**src/rtl/wigend_in.sv**
```systemverilog
// wigend_in: Wiegand-26 receiver with glitch rejection, gap-based frame end, length and parity checks.
// The interrupt level output is named intr because int is a reserved word.
module wigend_in #(
   parameter int FRAME_BITS = 26,
   parameter int MIN_PULSE  = 100,
   parameter int MAX_PULSE  = 1000,
   parameter int FRAME_GAP  = 5000,
   parameter int PARITY_CHK = 1
) (
   input  logic                  clk,
   input  logic                  rst,
   input  logic [1:0]            wigend,
   output logic [FRAME_BITS-1:0] data,
   output logic                  frame_done,
   output logic [2:0]            err,
   output logic                  intr,
   input  logic                  int_clr
);
   localparam int WW = $clog2(MAX_PULSE + 2);
   localparam int GW = $clog2(FRAME_GAP + 1);
   localparam int H  = FRAME_BITS / 2;
   localparam logic [WW-1:0] W_MIN = WW'(MIN_PULSE);
   localparam logic [WW-1:0] W_MAX = WW'(MAX_PULSE);
   localparam logic [GW-1:0] G_END = GW'(FRAME_GAP - 1);
   localparam logic [4:0]    N_BITS = 5'(FRAME_BITS);

   typedef enum logic [2:0] {IDLE, PULSE, STUCK, GAP, DONE} state_t;

   state_t                state;
   logic [1:0]            s1, s;
   logic [WW-1:0]         wcnt;
   logic [GW-1:0]         gcnt;
   logic [4:0]            bit_cnt;
   logic [FRAME_BITS-1:0] shift;
   logic                  bit_val, pflag;
   logic                  len_bad, par_bad;

   // even parity over the upper half, odd parity over the lower half
   assign len_bad = bit_cnt != N_BITS;
   assign par_bad = (PARITY_CHK != 0) && ((^shift[FRAME_BITS-1:H]) || !(^shift[H-1:0]));

   always_ff @(posedge clk or negedge rst) begin
      if (!rst) begin
         state      <= IDLE;
         s1         <= '0;
         s          <= '0;
         wcnt       <= '0;
         gcnt       <= '0;
         bit_cnt    <= '0;
         shift      <= '0;
         bit_val    <= 1'b0;
         pflag      <= 1'b0;
         data       <= '0;
         frame_done <= 1'b0;
         err        <= '0;
         intr       <= 1'b0;
      end else begin
         s1         <= wigend;
         s          <= s1;
         frame_done <= 1'b0;
         if (int_clr) intr <= 1'b0;
         case (state)
            IDLE: if (s != 2'b00) begin
               state   <= PULSE;
               wcnt    <= WW'(1);
               bit_val <= s[1];
            end
            PULSE: if (s != 2'b00) begin
               pflag <= pflag | (&s);
               wcnt  <= wcnt + 1'b1;
               if (wcnt == W_MAX) begin
                  pflag <= 1'b1;
                  state <= STUCK;
               end
            end else if (wcnt < W_MIN) begin
               // glitch: drop it, gap count resumes where it was
               state <= (bit_cnt == 5'd0) ? IDLE : GAP;
            end else begin
               shift   <= {shift[FRAME_BITS-2:0], bit_val};
               bit_cnt <= bit_cnt + 5'(bit_cnt != 5'd31);
               gcnt    <= '0;
               state   <= GAP;
            end
            STUCK: if (s == 2'b00) begin
               gcnt  <= '0;
               state <= GAP;
            end
            GAP: if (s != 2'b00) begin
               state   <= PULSE;
               wcnt    <= WW'(1);
               bit_val <= s[1];
            end else if (gcnt == G_END) state <= DONE;
            else gcnt <= gcnt + 1'b1;
            DONE: begin
               err        <= {par_bad, len_bad, pflag};
               frame_done <= 1'b1;
               if (!par_bad && !len_bad && !pflag) begin
                  data <= shift;
                  intr <= 1'b1;
               end
               shift   <= '0;
               bit_cnt <= '0;
               pflag   <= 1'b0;
               gcnt    <= '0;
               state   <= IDLE;
            end
            default: state <= IDLE;
         endcase
      end
   end
endmodule

```
**config.mk**
```make
export PLATFORM = ihp-sg13g2
export DESIGN_NAME = wigend_in
export DESIGN_NICKNAME = d
export VERILOG_FILES = /design/src/rtl/wigend_in.sv
export SDC_FILE = /design/constraint.sdc
export NUM_CORES = 1
export LEC_CHECK = 0
export BUFFER_PORTS_ARGS = -buffer_cell sg13g2_buf_2
export CORE_UTILIZATION = 25
export CTS_CLUSTER_SIZE = 5
export DETAILED_ROUTE_END_ITERATION = 10
export PLACE_DENSITY = 0.4
export SETUP_SLACK_MARGIN = 0.4
export SYNTH_ARGS = -nofsm -noshare
export SYNTH_HDL_FRONTEND = slang
export SYNTH_SLANG_ARGS = --single-unit
```
**constraint.sdc**
```tcl
create_clock -name clk -period 1.2 [get_ports clk]
set_input_delay 0.12 -clock clk [delete_from_list [all_inputs] [get_ports clk]]
set_output_delay 0.12 -clock clk [all_outputs]
set_load 0.02 [all_outputs]
```
==> metrics.md, run 1 <==
| Metric | Value |
|---|---|
| Die span in y | 214 µm |
| Average footprint of a synthesized cell | 18.8 µm² |
| Commonest cells post-synth | 94 x dfrbpq_1, 74 x nand2_1, 50 x o21ai_1 |
| CP Launch Type | register |
| Peak clock frequency supported by timing | 754 MHz |
| Total core area | 31,700 µm² |
| Final routed DRC violation total | 0 |
| Total number of vias | 3,386 |
| Max-slew headroom | 90.8% |
| Unrepaired setup endpoints after global routing | yes |
| Top layer reached by signal wires | Metal4 |
| Antenna Violating Nets Remaining | 0 |
| Metal4 wire len | 84 µm |
| Antenna cell count | 0 |
| Failing checks | max-fanout violations, negative setup slack |
| Part of the Yosys area used for sequential elements | 57.4% |
| Post-synth design cell area | 8020 µm² |
| Wire length reported by the detailed router | 14,500 µm |
| Synth cell types | 29 |
| CP endpoint kind | register |
| Fraction of layout cells with a size suffix above 1 | 33.4% |
| Maxcap violations | 0 |
| Number of nets produced by synthesis | 432 |
| Number of failing hold endpoints at the final stage | 0 |
| Number of input and output port buffers inserted | 35 |
| Worst clock skew | 0.00440 ns |
| Metal2 wire length | 8140 µm |
| Antenna violations before repair | 0 |
| Worst Path Max Fanout | 7 |
| Final period util | 111% |
| Layout Utilization | 36.2% |
| Pre-CTS WS | -0.179 ns |
| Post-place instance area | 9210 µm² |
| Overall fraction of global-route tracks in use | 4.43% |
| Lkg Pwr | 1360 nW |
| Initial core utilization | 25.3% |
| Die W | 214 µm |
| HPWL reported at the end of detailed placement | 10,500 µm |
| Worst path arrival time | 1.50 ns |
| Fraction of synthesized cell area taken by the top area cell type | 57.4% |
| Worst reg2reg endpoint | data[23] |
| Setup TNS | -2.85 ns |
| Power per standard cell area | 747 nW/µm² |
| # Taps | 0 |
| Cell depth of the worst flop-to-flop path | 8 |
| Number of DRC markers after the initial detailed-route iteration | 161 |
| I/O pin total | 36 |
| Clock root cell | buf_8 |
| Clock transition at the registers of the reported paths | 0.03 ns |
| Count of warnings emitted by yosys | 1 |
| Number of search-and-repair iterations in the first detailed-routing pass | 4 |
| Number of max-fanout violations in the final report | 1 |
| Vias per Instance | 5.47 |
| Setup ws final | -0.127 ns |
| CTS sink count | 94 |
| Total CTS buffers | 17 |
| Site Rows | 47 |
| Post-route design area | 11,500 µm² |
| Overall die area | 45,800 µm² |
| Non-filler cells, final | 619 |
| Critical Path RT | 1.38 ns |
| Skew-Pair Late Insertion Delay | 0.29 ns |
| Cell types occupying the most area after synthesis | dfrbpq_1 57%, nand2_1 6.7%, o21ai_1 5.7% |
| Start of the worst register-to-register path | shift[18] |
| Pin count of the biggest net entering global routing | 17 |
| DR WL Metal3 | 6310 µm |
| Number of global-route vias before repair | 3,665 |
| Number of instances in the placed design | 544 |
| Register-to-Register Setup Slack | -0.13 ns |
| Number of H-tree branching levels | 4 |
| Post-route worst hold slack | 0.0907 ns |
| Count of nets after finishing | 611 |
| Final weighted congestion in routability-driven placement | 0.450 |
| Prevailing post-synth register cell | dfrbpq_1 |
| Classification of the worst setup path | register to register |
| Syn Inst Count | 427 |
| Layout area overhead | 43.1% |
| Kind of path behind the tightest hold check | input pin to asynchronous set/reset pin |
| Cell with the most instances after synthesis | dfrbpq_1 |
| Actual transition at the worst max-transition pin | 0.230 ns |
| Total Power | 8.57 mW |
| Cell accounting for the most synthesized area | dfrbpq_1 |
| Min cycle time layout | 1.33 ns |
| Average wire per standard cell | 23.5 µm |
| Total congestion overflow after global routing | 0 |
| Worst Setup SP | shift[18] |
| Final Max Tran Viols | 0 |
| Result of the run | complete, but fails checks |
| Number of buffers on the longest clock path | 2 |
| Flip-flop and latch count after synthesis | 94 |
| TritonCTS clock tree | done |
| Worst supply voltage drop on vdd | 13.4 mV |
| Setup Viol. Count Final | 27 |
| First-pass GRT wire length | 23,400 µm |
-- state kept, by name, indices dropped and copies added (netlist names), 3 cells and up --
signal	count
bit_cnt	5
data	26
err	3
gcnt	13
shift	26
state	3
wcnt	10
-- worst max path at each step --
stage          endpoint  slack (ns)  cells after the start
3_3_place_gp    data[0]       -0.16                      6
6_report       data[23]       -0.13                      8
3_5_place_dp    data[4]       -0.18                      6
2_1_floorplan   data[0]       -0.03                      8
4_1_cts        data[23]       -0.14                      8
5_1_grt        data[23]       -0.22                      8
-- power breakdown --
part           switching (mW)  internal (mW)  total, mW
clock                   0.979           2.12       3.10
combinational           0.438          0.491      0.929
sequential             0.0917           4.45       4.54
total                    1.51           7.06       8.57
-- critical path, cell delays in order, from the launching register on --
cell and delay (ns):
dfrbpq_1 0.18, xor2_1 0.13, xnor2_1 0.12, xnor2_1 0.14
xnor2_1 0.13, and3_2 0.18, buf_8 0.09, buf_16 0.07
mux2_2 0.17
-- repair_timing --
item,in CTS,in global routing
resized for setup,98,33
hold buffers,3,0
hold endpoints to repair,3,0
pin swaps,34,42
setup buffers,25,15
setup endpoints to repair,90,91
-- final cells by class --
| type | instances | area [µm²] |
|---|---|---|
| Timing Repair Buffer | 179 | 2490 |
| Multi-Input combinational cell | 303 | 3390 |
| Fill cell | 1998 | 20200 |
| Clock buffer | 30 | 844 |
| Sequential cell | 94 | 4650 |
| Inverter | 11 | 87.1 |
| Clock inverter | 2 | 10.9 |
-- cells by family after synthesis --
group / after synthesis / synth area share, %
simple gates: 163 / 16.9
flops: 94 / 57.4
compound gates: 77 / 8.98
xor+xnor: 33 / 5.97
mux: 30 / 6.95
buf+inv: 30 / 3.80
-- metal layers --
layer,vias to the layer above,track usage (%)
Metal5,-,0
Metal4,0,0
Metal3,23,7.29
Metal1,1898,-
Metal2,1465,10.7
-- cells in the final DEF (no fill, tap or decap), types with 4 or more instances in the layout --
master and n:
dfrbpq_1 67, buf_2 50, o21ai_1 50, xnor2_1 23
a21oi_1 10, dfrbpq_2 27, a21oi_2 11, and2_1 7
nand2b_1 11, buf_8 24, mux2_1 23, nor3_2 9
nand2_2 19, inv_1 10, nor2_2 12, mux2_2 7
xor2_1 10, nand4_1 5, or2_1 4, buf_1 96
nand2_1 55, nor2_1 14, nand3_1 9, buf_16 34
Note: power is estimated with default switching activity, not from simulation.
==> run 2, diff against run 1 <==
CELL_PAD_IN_SITES_DETAIL_PLACEMENT = 2   (was default)
CELL_PAD_IN_SITES_GLOBAL_PLACEMENT = 2   (was default)
PLACE_DENSITY = 0.53   (was 0.4)
==> run 2 against run 1 <==
Compared with the run above:
- the flow still finishes with violations (max-fanout violations, negative setup slack)
- combinational power increased by 12%
- total power increased by 1.5%
- cell count grew 3.7%
- critical path type unchanged
- critical endpoint is now data[21]
- highest routed layer unchanged
==> metrics.md, run 2 (synthesized netlist as in run 1, its figures left out) <==
| Metric | Value |
|---|---|
| Number of instances in the placed design | 547 |
| Worst clock skew | 0.00568 ns |
| Cell depth of the worst flop-to-flop path | 8 |
| Maxcap violations | 0 |
| HPWL reported at the end of detailed placement | 12,000 µm |
| Lkg Pwr | 1340 nW |
| Number of max-fanout violations in the final report | 1 |
| Count of nets after finishing | 635 |
| Number of DRC markers after the initial detailed-route iteration | 150 |
| # Taps | 0 |
| Metal4 wire len | 174 µm |
| Metal2 wire length | 10,600 µm |
| Post-route design area | 11,600 µm² |
| Failing checks | max-fanout violations, negative setup slack |
| Worst Path Max Fanout | 8 |
| Min cycle time layout | 1.38 ns |
| Initial core utilization | 25.3% |
| Total CTS buffers | 17 |
| Critical Path RT | 1.38 ns |
| Worst supply voltage drop on vdd | 15.1 mV |
| Metal4 Use GR | 0% |
| Final Max Tran Viols | 0 |
| Skew-Pair Late Insertion Delay | 0.30 ns |
| Layout area overhead | 44.7% |
| Number of search-and-repair iterations in the first detailed-routing pass | 4 |
| Post-route worst hold slack | 0.0981 ns |
| Number of H-tree branching levels | 4 |
| Setup TNS | -4.25 ns |
| Overall die area | 45,800 µm² |
| Fraction of layout cells with a size suffix above 1 | 34.0% |
| Classification of the worst setup path | register to register |
| Die span in y | 214 µm |
| Pre-CTS WS | -0.197 ns |
| Registers with the highest flip-flop counts | data x26, shift x26, gcnt x13 |
| Clock root cell | buf_8 |
| Total Power | 8.70 mW |
| Site Rows | 47 |
| Setup ws final | -0.176 ns |
| CP Launch Type | register |
| Top Usage Layer GRT | Metal2 |
| Final weighted congestion in routability-driven placement | 0.446 |
| Pin count of the biggest net entering global routing | 17 |
| TritonCTS clock tree | done |
| Result of the run | complete, but fails checks |
| I/O pin total | 36 |
| Total number of vias | 3,584 |
| Peak clock frequency supported by timing | 727 MHz |
| Layout Utilization | 36.6% |
| Unrepaired setup endpoints after global routing | yes |
| Number of buffers on the longest clock path | 2 |
| Worst path arrival time | 1.56 ns |
| Power per standard cell area | 750 nW/µm² |
| CTS sink count | 94 |
| Wire length reported by the detailed router | 17,600 µm |
| Final period util | 115% |
| Vias per Instance | 5.58 |
| Total congestion overflow after global routing | 0 |
| Kind of path behind the tightest hold check | input pin to asynchronous set/reset pin |
| GRT Metal3 Usage | 7.64% |
| Setup Viol. Count Final | 27 |
| Total core area | 31,700 µm² |
| Average wire per standard cell | 27.5 µm |
| DR WL Metal3 | 6910 µm |
| Die W | 214 µm |
| Number of input and output port buffers inserted | 35 |
| Final routed DRC violation total | 0 |
| Global-route track usage on Metal2 | 13.5% |
| Top library cells by usage in the layout, fill and taps aside | 117 x buf_1, 71 x dfrbpq_1, 55 x buf_2, 50 x o21ai_1, 42 x nand2_1 |
| Max-slew headroom | 89.9% |
| Clock transition at the registers of the reported paths | 0.03 ns |
| Non-filler cells, final | 642 |
| Post-place instance area | 9260 µm² |
| Overall fraction of global-route tracks in use | 5.14% |
| First-pass GRT wire length | 26,700 µm |
| Number of failing hold endpoints at the final stage | 0 |
| Actual transition at the worst max-transition pin | 0.253 ns |
| Antenna Violating Nets Remaining | 0 |
| Antenna cell count | 0 |
| Number of global-route vias before repair | 3,956 |
| Antenna violations before repair | 0 |
| CP endpoint kind | register |
| Leading cell type in the layout, fill and taps excluded | buf_1 |
[run 2: cell types whose count changed in the layout (fill, tap and decap cells not counted), moves of 2 or more]
| cell | change |
|---|---|
| buf_8 | -4 |
| buf_1 | +21 |
| dfrbpq_1 | +4 |
| nand2_2 | +13 |
| nand2_1 | -13 |
| buf_2 | +5 |
| dfrbpq_2 | -4 |
| buf_4 | +2 |
[run 2: final cells by class]
cell class	instances	area, µm²
fillers	2090	20100
clock buffers	29	836
flip-flops and latches	94	4650
inverters	11	87.1
multi-input cells	303	3430
repair buffers	203	2590
clock inverters	2	10.9
[run 2: critical path, stage by stage, from the launching register on]
cell and delay [ns]:
dfrbpq_1 0.19, xor2_1 0.13, xnor2_1 0.12, xnor2_1 0.13
xnor2_1 0.17, and3_1 0.17, buf_8 0.10, buf_16 0.08
mux2_2 0.17
[run 2: per-layer routing]
layer	vias to the layer above	share of wire, %
Metal1	1946	-
Metal2	1622	60
Metal3	16	39
Metal4	0	0.99
Metal5	-	0
[run 2: path summary, 6_finish.rpt]
check / start / to / slack (ns)
setup / recovery: shift[1] / data[21] / -0.18
setup reg to reg: shift[1] / data[21] / -0.18
hold / removal: rst / bit_val / 0.1
hold reg to reg: s1[0] / s[0] / 0.19
max in group asynchronous: rst / data[16] / 0.72
min in group clk: s1[0] / s[0] / 0.19
[run 2: report_power, final]
part           switching, mW  internal, mW  total, mW
clock                   1.01          2.11       3.13
combinational          0.486         0.552       1.04
sequential            0.0896          4.45       4.54
total                   1.59          7.11       8.70
[run 2: what timing repair did]
item	CTS	global route
setup buffers	36	25
endpoints found under the hold margin	3	0
resized for setup	101	32
pin swaps	37	42
setup endpoints to repair	90	89
hold buffers	3	0
==> run 3, diff against run 2 <==
PLACE_DENSITY = default   (was 0.53)
PLACE_DENSITY_LB_ADDON = 0.1   (was default)
==> run 3 against run 2 <==
Compared with the run above:
- the run still ends with max-fanout violations, negative setup slack unresolved
- wire length decreased by 5.0%
- via count is 3.1% lower
- clock power about the same
- cell count shrank 3.1%
- sequential share of layout area grew 0.82 points
- clock-buffer cell count stayed put
- combinational power increased by 18%
- sequential power hardly changed
- die area did not move
- utilization down 0.72 points
- maximum frequency is 1.2% higher
- largest power group unchanged
==> metrics.md, run 3 (synthesized netlist as in run 1, its figures left out) <==
| Metric | Value |
|---|---|
| Number of instances in the placed design | 548 |
| Layout Utilization | 35.9% |
| Total number of vias | 3,472 |
| Leading cell type in the layout, fill and taps excluded | buf_1 |
| Number of input and output port buffers inserted | 35 |
| Vias per Instance | 5.58 |
| Classification of the worst setup path | register to register |
| Post-place instance area | 9200 µm² |
| Total Power | 8.89 mW |
| Multi-input gate area | 3420 µm² |
| Pin count of the biggest net entering global routing | 17 |
| Number of search-and-repair iterations in the first detailed-routing pass | 4 |
| Antenna violations before repair | 0 |
| Final weighted congestion in routability-driven placement | 0.450 |
| TritonCTS clock tree | done |
| Start of the worst register-to-register path | shift[17] |
| CTS sink count | 94 |
| Die W | 214 µm |
| Average wire per standard cell | 26.9 µm |
| Min cycle time layout | 1.36 ns |
| Worst clock skew | 0.00340 ns |
| Unrepaired setup endpoints after global routing | yes |
| Overall die area | 45,800 µm² |
| CP top delay family | XOR/XNOR gates |
| Post-route design area | 11,400 µm² |
| Setup TNS | -3.77 ns |
| HPWL reported at the end of detailed placement | 12,100 µm |
| Combinational power share | 13.8% |
| Ordered cell list for the critical path | xnor2_1 -> xnor2_1 -> xnor2_1 -> xnor2_1 -> and3_2 -> buf_8 -> buf_16 -> mux2_2 |
| Number of DRC markers after the initial detailed-route iteration | 111 |
| Result of the run | complete, but fails checks |
| Top library cells by usage in the layout, fill and taps aside | 90 x buf_1, 70 x dfrbpq_1, 59 x buf_2, 52 x nand2_1, 50 x o21ai_1 |
| Critical Path RT | 1.38 ns |
| Cell depth of the worst flop-to-flop path | 8 |
| Failing checks | max-fanout violations, negative setup slack |
| CP Launch Type | register |
| Final routed DRC violation total | 0 |
| Pre-CTS WS | -0.215 ns |
| Net switching component of the power | 1.63 mW |
| Count of nets after finishing | 615 |
| CP endpoint kind | register |
| Wire length reported by the detailed router | 16,800 µm |
| Post-route worst hold slack | 0.0423 ns |
| Share of total power consumed by net switching | 18.3% |
| Cell type of the slowest stage on the worst timing path | and3_2 |
| Worst supply voltage drop on vdd | 18.4 mV |
| I/O pin total | 36 |
| Number of buffer and inverter instances along the worst setup path | 2 |
| Cell count along the critical path | 8 |
| Sequential share of power | 51.1% |
| Number of global-route vias before repair | 3,965 |
| P_int | 7.26 mW |
| Setup ws final | -0.160 ns |
| Most common cell type on the critical path | xnor2_1 |
| Antenna Violating Nets Remaining | 0 |
| Number of buffers on the longest clock path | 2 |
| Final period util | 113% |
| Worst Setup SP | shift[17] |
| Register-to-Register Setup Slack | -0.16 ns |
| Site Rows | 47 |
| Clock Power Share | 35.1% |
| First-pass GRT wire length | 26,400 µm |
| Non-filler cells, final | 622 |
| # Taps | 0 |
| Crit path largest cell delay | 0.20 ns |
| Worst Path Max Fanout | 8 |
| Maxcap violations | 0 |
| Kind of path behind the tightest hold check | input pin to asynchronous set/reset pin |
| Overall fraction of global-route tracks in use | 5.11% |
| Fraction of layout cells with a size suffix above 1 | 35.5% |
| Peak clock frequency supported by timing | 735 MHz |
| Actual transition at the worst max-transition pin | 0.253 ns |
| Power per standard cell area | 782 nW/µm² |
| Capturing element of the worst setup path | data[19] |
| Setup Viol. Count Final | 35 |
| Initial core utilization | 25.3% |
| Layout area overhead | 41.9% |
| Fill cell instance count of the final layout | 2,090 |
| Final Max Tran Viols | 0 |
| Max-slew headroom | 89.9% |
| Number of failing hold endpoints at the final stage | 0 |
| Die span in y | 214 µm |
| Total core area | 31,700 µm² |
| Number of H-tree branching levels | 4 |
| Registers with the highest flip-flop counts | data x26, shift x26, gcnt x13 |
| Total congestion overflow after global routing | 0 |
| Clock root cell | buf_8 |
| Antenna cell count | 0 |
| Area taken by flip-flops and latches | 4650 µm² |
| Number of max-fanout violations in the final report | 1 |
| Clock transition at the registers of the reported paths | 0.03 ns |
| Lkg Pwr | 1350 nW |
| Worst reg2reg endpoint | data[19] |
| Total CTS buffers | 17 |
| Worst path arrival time | 1.54 ns |
| Skew-Pair Late Insertion Delay | 0.30 ns |
[run 3: cell types whose count changed in the layout (fill, tap and decap cells not counted), sizes merged]
cell,previous run,this run
buf,229,209
[run 3: routing by layer]
| layer | up-vias | track usage (%) | wire length [µm] |
|---|---|---|---|
| Metal1 | 1914 | - | - |
| Metal2 | 1556 | 12.6 | 9460 |
| Metal3 | 2 | 8.26 | 7280 |
| Metal4 | 0 | 0 | 18 |
| Metal5 | - | 0 | 0 |
[run 3: power groups by stage]
stage          registers [mW]  clock network [mW]  logic (mW)
2_1_floorplan            4.57                   0       0.362
6_report                 4.54                3.12        1.23
3_3_place_gp             4.57                   0       0.648
4_1_cts                  4.53                3.20       0.970
5_1_grt                  4.55                3.32        1.33
3_5_place_dp             4.57                   0       0.663
[run 3: worst min path at each step]
stage              start      end  slack [ns]
4_1_cts              rst  gcnt[0]        0.03
3_3_place_gp       s1[1]     s[1]        0.18
5_1_grt              rst  gcnt[0]        0.02
3_5_place_dp       s1[1]     s[1]        0.19
6_report             rst  gcnt[0]        0.04
2_1_floorplan  wigend[0]    s1[0]        0.15
[run 3: layout make-up]
cell class / count / share of cell area, %
flip-flops and latches: 94 / 40.9
multi-input cells: 303 / 30.0
repair buffers: 183 / 21.0
clock buffers: 29 / 7.35
inverters: 11 / 0.638
clock inverters: 2 / 0.0957
[run 3: what timing repair did]
| item | in CTS | in global routing |
|---|---|---|
| endpoints found under the setup margin | 89 | 90 |
| pin swaps | 30 | 23 |
| resized for setup | 93 | 44 |
| setup buffers | 32 | 8 |
| hold endpoints to repair | 3 | 0 |
| hold buffers | 3 | 0 |
[run 3: worst register-to-register path, stage delays in order, from the launching register on]
cell	delay, ns
dfrbpq_1	0.19
xnor2_1	0.12
xnor2_1	0.13
xnor2_1	0.12
xnor2_1	0.15
and3_2	0.20
buf_8	0.09
buf_16	0.08
mux2_2	0.17
